`src/rtl/operand_b_fwd_ctrl.sv`:
```
// rtl/operand_b_fwd_ctrl.sv - operand-B forwarding select and load-use stall control (optional FWD_STATS_EN counters)
module operand_b_fwd_ctrl (
  input  logic        clk,
  input  logic        rst,
  input  logic        id_valid,
  input  logic [4:0]  id_rs2,
  input  logic        id_uses_rs2,
  input  logic        id_alu_src,
  input  logic [4:0]  id_rd,
  input  logic        id_reg_write,
  input  logic        id_mem_read,
  input  logic        hold,
  input  logic        flush,
  output logic        issue,
  output logic        stall,
  output logic [1:0]  ex_b_sel,
  output logic        ex_valid
`ifdef FWD_STATS_EN
  ,
  output logic [15:0] fwd_cnt,
  output logic [15:0] stall_cnt
`endif
);

  typedef enum logic {RUN = 1'b0, STALL_LU = 1'b1} state_t;

  state_t     state;
  state_t     state_nxt;

  // EX slot
  logic       ex_v;
  logic [4:0] ex_rd;
  logic       ex_rw;
  logic       ex_mr;
  logic [1:0] ex_sel;

  // MEM slot
  logic       mem_v;
  logic [4:0] mem_rd;
  logic       mem_rw;

  logic       hazard;
  logic       advance;
  logic [1:0] id_sel;

  // A load in EX whose destination feeds rs2 cannot be forwarded in time.
  assign hazard = id_valid && id_uses_rs2 && !id_alu_src
               && ex_v && ex_mr && ex_rw
               && (ex_rd == id_rs2) && (id_rs2 != 5'd0);

  // Slots move on every edge unless frozen; flush still pushes EX into MEM.
  assign advance = !hold || flush;

  // Operand-B select for the decode instruction, EX result preferred over MEM.
  always_comb begin
    id_sel = 2'b00;
    if (id_alu_src) begin
      id_sel = 2'b01;
    end else if (id_uses_rs2 && (id_rs2 != 5'd0)) begin
      if (ex_v && ex_rw && !ex_mr && (ex_rd == id_rs2)) begin
        id_sel = 2'b10;
      end else if (mem_v && mem_rw && (mem_rd == id_rs2)) begin
        id_sel = 2'b11;
      end
    end
  end

  // FSM state register; reset and flush both return to RUN.
  always_ff @(posedge clk) begin
    if (rst) begin
      state <= RUN;
    end else begin
      state <= state_nxt;
    end
  end

  // FSM next state: a stall lasts one advancing edge, hold freezes it.
  always_comb begin
    state_nxt = state;
    if (flush) begin
      state_nxt = RUN;
    end else if (!hold) begin
      case (state)
        RUN:      if (stall) state_nxt = STALL_LU;
        STALL_LU: state_nxt = RUN;
        default:  state_nxt = RUN;
      endcase
    end
  end

  // FSM outputs: stall/issue are suppressed by reset, hold and flush.
  always_comb begin
    stall = 1'b0;
    issue = 1'b0;
    if (!rst && !hold && !flush) begin
      stall = hazard && (state == RUN);
      issue = id_valid && !hazard;
    end
  end

  // Pipeline slots: EX shifts to MEM, EX takes the issued instruction or a bubble.
  always_ff @(posedge clk) begin
    if (rst) begin
      ex_v   <= 1'b0;
      ex_rd  <= 5'd0;
      ex_rw  <= 1'b0;
      ex_mr  <= 1'b0;
      ex_sel <= 2'b00;
      mem_v  <= 1'b0;
      mem_rd <= 5'd0;
      mem_rw <= 1'b0;
    end else if (advance) begin
      mem_v  <= ex_v;
      mem_rd <= ex_rd;
      mem_rw <= ex_rw;
      if (issue) begin
        ex_v   <= 1'b1;
        ex_rd  <= id_rd;
        ex_rw  <= id_reg_write;
        ex_mr  <= id_mem_read;
        ex_sel <= id_sel;
      end else begin
        ex_v   <= 1'b0;
        ex_rd  <= 5'd0;
        ex_rw  <= 1'b0;
        ex_mr  <= 1'b0;
        ex_sel <= 2'b00;
      end
    end
  end

  assign ex_valid = ex_v;
  assign ex_b_sel = ex_sel;

`ifdef FWD_STATS_EN
  // Saturating counters of forwarded issues and load-use stall cycles.
  always_ff @(posedge clk) begin
    if (rst) begin
      fwd_cnt   <= 16'd0;
      stall_cnt <= 16'd0;
    end else if (!hold) begin
      if (issue && id_sel[1] && (fwd_cnt != 16'hFFFF)) begin
        fwd_cnt <= fwd_cnt + 16'd1;
      end
      if (stall && (stall_cnt != 16'hFFFF)) begin
        stall_cnt <= stall_cnt + 16'd1;
      end
    end
  end
`endif

endmodule
```
`config.mk`:
```
export PLATFORM = asap7
export DESIGN_NAME = operand_b_fwd_ctrl
export DESIGN_NICKNAME = d
export VERILOG_FILES = /design/src/rtl/operand_b_fwd_ctrl.sv
export SDC_FILE = /design/constraint.sdc
export NUM_CORES = 1
export LEC_CHECK = 0
export ABC_CLOCK_PERIOD_IN_PS = 165
export BUFFER_PORTS_ARGS = -buffer_cell BUFx3_ASAP7_75t_R
export CAP_MARGIN = 10
export CELL_PAD_IN_SITES_DETAIL_PLACEMENT = 1
export CELL_PAD_IN_SITES_GLOBAL_PLACEMENT = 2
export CORE_ASPECT_RATIO = 0.7
export CORE_UTILIZATION = 32
export CORNER = BC
export CTS_BUF_LIST = BUFx4_ASAP7_75t_R
export CTS_CLUSTER_DIAMETER = 20
export DETAILED_ROUTE_END_ITERATION = 8
export PLACE_DENSITY = 0.81
export RECOVER_POWER = 50
export SYNTH_ARGS = -nofsm -noshare
export SYNTH_HDL_FRONTEND = slang
export SYNTH_SLANG_ARGS = --single-unit
```
`constraint.sdc`:
```
# times in ps, capacitances in fF
create_clock -name clk -period 165 [get_ports clk]
set_clock_uncertainty 10 [all_clocks]
set_input_delay 8.25 -clock clk [delete_from_list [all_inputs] [get_ports clk]]
set_output_delay 8.25 -clock clk [all_outputs]
set_load 5 [all_outputs]
```
# [Word-level counts from Yosys, hierarchy flattened]
# Cells that the tools add are included.
[op_classes] reduce_logical=26 eq_ne=2 muxes=13 bitwise_logic=1
[ops] op="$logic_and A1 B1 Y1" count=17
[ops] op="$eq A5 B5 Y1" count=2
[ops] op="$mux W2" count=5
[ops] op="$logic_not A1 Y1" count=6
[ops] op="$mux W1" count=6
[ops] op="$mux W5" count=1
[ops] op="$reduce_bool A5 Y1" count=1
[ops] op="$pmux W1 S2" count=1
[ops] op="$reduce_or A2 Y1" count=1
[ops] op="$logic_or A1 B1 Y1" count=1
[ops] op="$not A1 Y1" count=1
[totals] input_bits=19 output_inout_bits=5 elab_cells=51 ff_bits=18

# [Depth between registers and ports, before layout]
[depth] ltp_word=11 ltp_mapped=6 ltp_nobuf=5

# [Worst setup path after synthesis]
# No wires, ideal clock.
[synth_path] path_kind="flip-flop to flip-flop" start="reg ex_rd[3]" end="reg ex_rd[3]" period_less_slack_ps=187.2 n_path_buf=1 stages_incl_launch_ff=7 t_required_ps=145.6 setup_time_ps=9.4 path_slack_ps=-22.2 t_arrival_ps=167.8 path_cell_list="DFFHQNx1 > OA22x2 > AND5x1 > NAND3x1 > AND3x2 > BUFx6f > AO32x2"
[synth_between] elab_chain_len=7
[synth_lines] item="from (decl)" line_no="32" source="logic [4:0] ex_rd;"
[synth_lines] item="from (signal assigned)" line_no="118" source="ex_rd <= id_rd;"
[synth_lines] item="$eq A5 B5 Y1" line_no="49" source="&& (ex_rd == id_rs2) && (id_rs2 != 5'd0);"
[synth_lines] item="$logic_and A1 B1 Y1 (2 in a row)" line_no="49"
[synth_lines] item="$logic_not A1 Y1" line_no="97" source="issue = id_valid && !hazard;"
[synth_lines] item="$logic_and A1 B1 Y1" line_no="97"
[synth_lines] item="$mux W1" line_no="95" source="if (!rst && !hold && !flush) begin"
[synth_lines] item="via issue" line_no="14" source="output logic issue,"
[synth_lines] item="$mux W5" line_no="116" source="if (issue) begin"
# The timed path passes the listed nets, and every way through them passes these cells.
# A chain may end at the register's enable or synchronous reset.

# [Worst setup path in the final report]
[layout_path] start="reg ex_rd[4]" end="out stall"
[layout_between] elab_chain_len=5
[layout_lines] item="$eq A5 B5 Y1" line_no="49"
[layout_lines] item="$logic_and A1 B1 Y1 (2 in a row)" line_no="49"
[layout_lines] item="$logic_and A1 B1 Y1" line_no="96" source="stall = hazard && (state == RUN);"
[layout_lines] item="$mux W1" line_no="95"
[layout_lines] item="to (decl)" line_no="15" source="output logic stall,"
# No other way between the ends.

==> run_results.csv <==
group,metric,value,unit
status,run_status,"finished, violations left",
status,failed_checks,"negative setup slack",
placed_design,hpwl,227,um
critical_path,timing.critical_path.cells,"OR2x2 -> AND5x2 -> AND4x1 -> AND3x1 -> BUFx3",
clock_network,cts_tree,"built",
detailed_routing,drc,0,
clock_network,clkLatencyLatePin,38,ps
global_routing,most_utilized_layer_in_the_global_route_result,"M2",
placed_design,port_buffers,23,
pwr,comb_power_share,22.6,%
pwr,cell_internal_pwr,0.265,mW
detailed_routing,drtPass1Iterations,2,
floorplanning,die_area,70.9,sq um
global_routing,use_m2,13.3,%
placed_design,finalWeightedCongestion,0.463,
detailed_routing,detail_route.iter0.violations,8,
critical_path,highest_fanout_seen_on_the_critical_path,4,
pwr,switching_part_of_the_total,25.1,%
critical_path,worst_setup_sp_type,"flop",
synth,yosys.area.top_type_share,40.1,%
synth,dominantRegCellSynth,"DFFHQNx1_ASAP7_75t_R",
clock_network,htreeDepth,1,
detailed_routing,wl_m2,139,um
floorplanning,core-area,39.1,sq um
global_routing,grt_start_max_net_pins,18,
synth,yosysUniqueCellTypes,23,
layout,drive_above_1_share,62.5,%
critical_path,critical_path.endpoint_type,"output pin",
synth,synth-warning-count,1,
layout,fill_cells,297,
hold_path,hold_class,"input port to flop",
flow_run,max_cap_viol_count,0,
critical_path,timing.critical_path.slowest_stage_cell,"DFFHQNx1_ASAP7_75t_R",
synth,synth.cell_area,13.1,sq um
layout,final_area,20.3,sq um
critical_path,worstRegToRegCells,7,
critical_path,cp.required,147,ps
detailed_routing,route.vias.total,1185,
pwr,max-vdd-ir-drop,0.00452,V
synth,synth_nets,117,
pwr,leakage,13.5,nW
global_routing,gr-usage-m3,12.4,%
layout,antenna_cells,0,
layout,area_delta_synth_final,54.8,%
synth,syn_area_per_cell,0.134,sq um
detailed_routing,m3WireLength,153,um
timing,finalWorstSetupSlack,-50.3,ps
synth,post_synth_inst_count,98,
critical_path,cp_slowest_stage_delay,46,ps
floorplanning,start_util,33.5,%
floorplanning,die_h,7.35,um
global_routing,grt_pass1_vias,1202,
global_routing,globalRouteOverflowTotal,0,
critical_path,criticalPathCategory,"flop to output pin",
clock_network,clkTransAtPathRegs,16,ps
synth,synth_area_leaders,"DFFHQNx1_ASAP7_75t_R (40%), XOR2x2_ASAP7_75t_R (8.6%), AO32x2_ASAP7_75t_R (8.0%)",
pwr,netSwitchingPower,0.0886,mW
timing,report.final.slew_viol_count,0,
timing,grt_setup_unrepaired,"true",
floorplanning,io_pins,24,
pwr,power_density,17400,nW/um^2
global_routing,gr-usage-all-layers,6.12,%
hold_path,timing.hold.worst.start,"hold",
detailed_routing,m4_wirelength_from_detailed_routing,27,um
critical_path,regToRegStartpoint,"ex_rd[4]",
critical_path,critical_path_cell_count,5,
detailed_routing,wl_per_cell,1.61,um
timing,tightest_slew,51.4,ps
detailed_routing,detail-route-antenna-nets,0,
detailed_routing,via_per_inst,5.75,
synth,seq_area_frac_synth,40.1,%
timing,post-route-min-period,215,ps
global_routing,grtUsagem4,2.74,%
layout,final_net_count,188,
timing,fmax,4.64,GHz
detailed_routing,routed_wl,332,um
critical_path,rrSetupSlack,-32,ps
clock_network,cts_made_buffers,3,
clock_network,cts-root-to-sink-buffers,2,
synth,synthesized_flop_and_latch_total,18,
hold_path,min_delay_worst_endpoint,"mem_rw",
timing,maxSlewHeadroom,83.9,%
global_routing,grt_pass1_wl,536,um
synth,ys_async_sr_fraction,0,%
synth,synth.largest_area_cell,"DFFHQNx1_ASAP7_75t_R",
floorplanning,core.rowCount,19,
pwr,sequential_fraction_of_design_power,48.8,%
critical_path,timing.critical_path.max_delay_family,"simple AND/OR/NAND/NOR gates",
timing,final_setup_violations,13,
timing,finalSetupTns,-427,ps
clock_network,ctsRootBufferMaster,"BUFx4_ASAP7_75t_R",
timing,final.period_utilization,130,%
timing,hold_viol_final,0,
placed_design,placedInstanceArea,17.3,sq um
layout,finalNonFillerCells,206,
critical_path,critical_path.reg2reg.endpoint,"ex_rd[3]",
pwr,clockPowerShare,28.6,%
hold_path,worst_hold_path_stage_count,4,
placed_design,place.detailed.instances,169,
floorplanning,floorplan.die.width,9.65,um
layout,finish.utilization,51.9,%
critical_path,timing.critical_path.buf_inv,1,
critical_path,timing.critical_path.arrival,197,ps
clock_network,clock-sinks,18,
placed_design,pre_cts_slack,-18.8,ps
==> worst max-delay path by stage <==
stage                  start        to
global placement    ex_rd[4]  ex_rd[4]
finish              ex_rd[4]     stall
detailed placement  ex_rd[4]  ex_rd[4]
CTS                 ex_rd[3]     stall
floorplan           ex_rd[2]  ex_rd[3]
global route        ex_rd[3]     stall
==> power groups by stage <==
stage	Clock [mW]	Sequential (mW)	Combinational, mW
after floorplan	0	0.178	0.0348
after global placement	0	0.178	0.0621
after detailed placement	0	0.178	0.0628
after CTS	0.102	0.173	0.0797
after global routing	0.107	0.172	0.0830
final	0.101	0.172	0.0799
==> timing repair <==
item	4_1_cts	5_1_grt
pin swaps	8	4
endpoints found under the setup margin	13	13
hold endpoints to repair	13	0
gates cloned	0	0
gates resized for setup	5	2
setup buffers	2	3
hold buffers	30	0
==> layout make-up <==
type	count	area [sq um]	area share, %
Clock buffer	3	0.306	1.51
Multi-Input combinational cell	60	7.06	34.8
Timing Repair Buffer	70	5.79	28.6
Inverter	16	0.700	3.45
Clock inverter	1	0.0583	0.288
Tap cell	38	1.11	5.47
Sequential cell	18	5.25	25.9
==> logic make-up (layout without fill, tap and decap cells) <==
| family | Yosys count | in the layout | share of synthesized area (%) |
|---|---|---|---|
| buffers and inverters | 20 | 90 | 8.13 |
| xor gates and xnor gates | 7 | 7 | 8.57 |
| and+or+nand+nor | 30 | 30 | 22.3 |
| DFF | 18 | 18 | 40.1 |
| AOI/OAI and AO/OA | 23 | 23 | 20.9 |
==> per-layer routing <==
metal / vias to the layer above / share of wire [%]
M1: 489 / -
M2: 635 / 42
M3: 46 / 46
M4: 15 / 8.1
M5: 0 / 3.3
M6: 0 / 0
M7: - / 0
==> Yosys cell counts (2+ instances only) <==
master,instances
OR2x2_ASAP7_75t_R,3
AO21x1_ASAP7_75t_R,4
NAND2x1_ASAP7_75t_R,9
OA211x2_ASAP7_75t_R,7
AND4x1_ASAP7_75t_R,3
BUFx2_ASAP7_75t_R,3
AND3x1_ASAP7_75t_R,5
AO32x2_ASAP7_75t_R,8
DFFHQNx1_ASAP7_75t_R,18
XOR2x2_ASAP7_75t_R,7
AND5x1_ASAP7_75t_R,3
AND2x2_ASAP7_75t_R,2
INVx1_ASAP7_75t_R,16
==> tightest hold or removal path: stages <==
cell,delay [ps]
BUFx2_ASAP7_75t_R,10
BUFx3_ASAP7_75t_R,15
NAND2x1_ASAP7_75t_R,7
OA211x2_ASAP7_75t_R,21
==> through the flow <==
| step | hold slack [ps] | power (mW) |
|---|---|---|
| 3_5_place_dp | 12.4 | 0.241 |
| 3_3_place_gp | 12.3 | 0.240 |
| 2_1_floorplan | 0.871 | 0.213 |
| 5_1_grt | 3.55 | 0.362 |
| 4_1_cts | 1.23 | 0.355 |
| 6_report | 2.11 | 0.353 |
==> state kept, by name, indices dropped and copies added, names as in the netlist <==
register  count
mem_rd        5
ex_rw         1
ex_rd         5
mem_v         1
ex_mr         1
state         1
ex_valid      1
ex_b_sel      2
mem_rw        1
==> layout by cell type, fill, tap and decap left out, drive strengths merged, types with 2 or more instances in the layout <==
| master | instances |
|---|---|
| AND2 | 2 |
| AND3 | 6 |
| AND4 | 3 |
| AND5 | 3 |
| AO21 | 4 |
| AO32 | 9 |
| BUF | 73 |
| DFFHQN | 18 |
| INV | 17 |
| NAND2 | 9 |
| OA211 | 7 |
| OR2 | 3 |
| XOR2 | 7 |
Note: power is estimated with default switching activity, not from simulation.
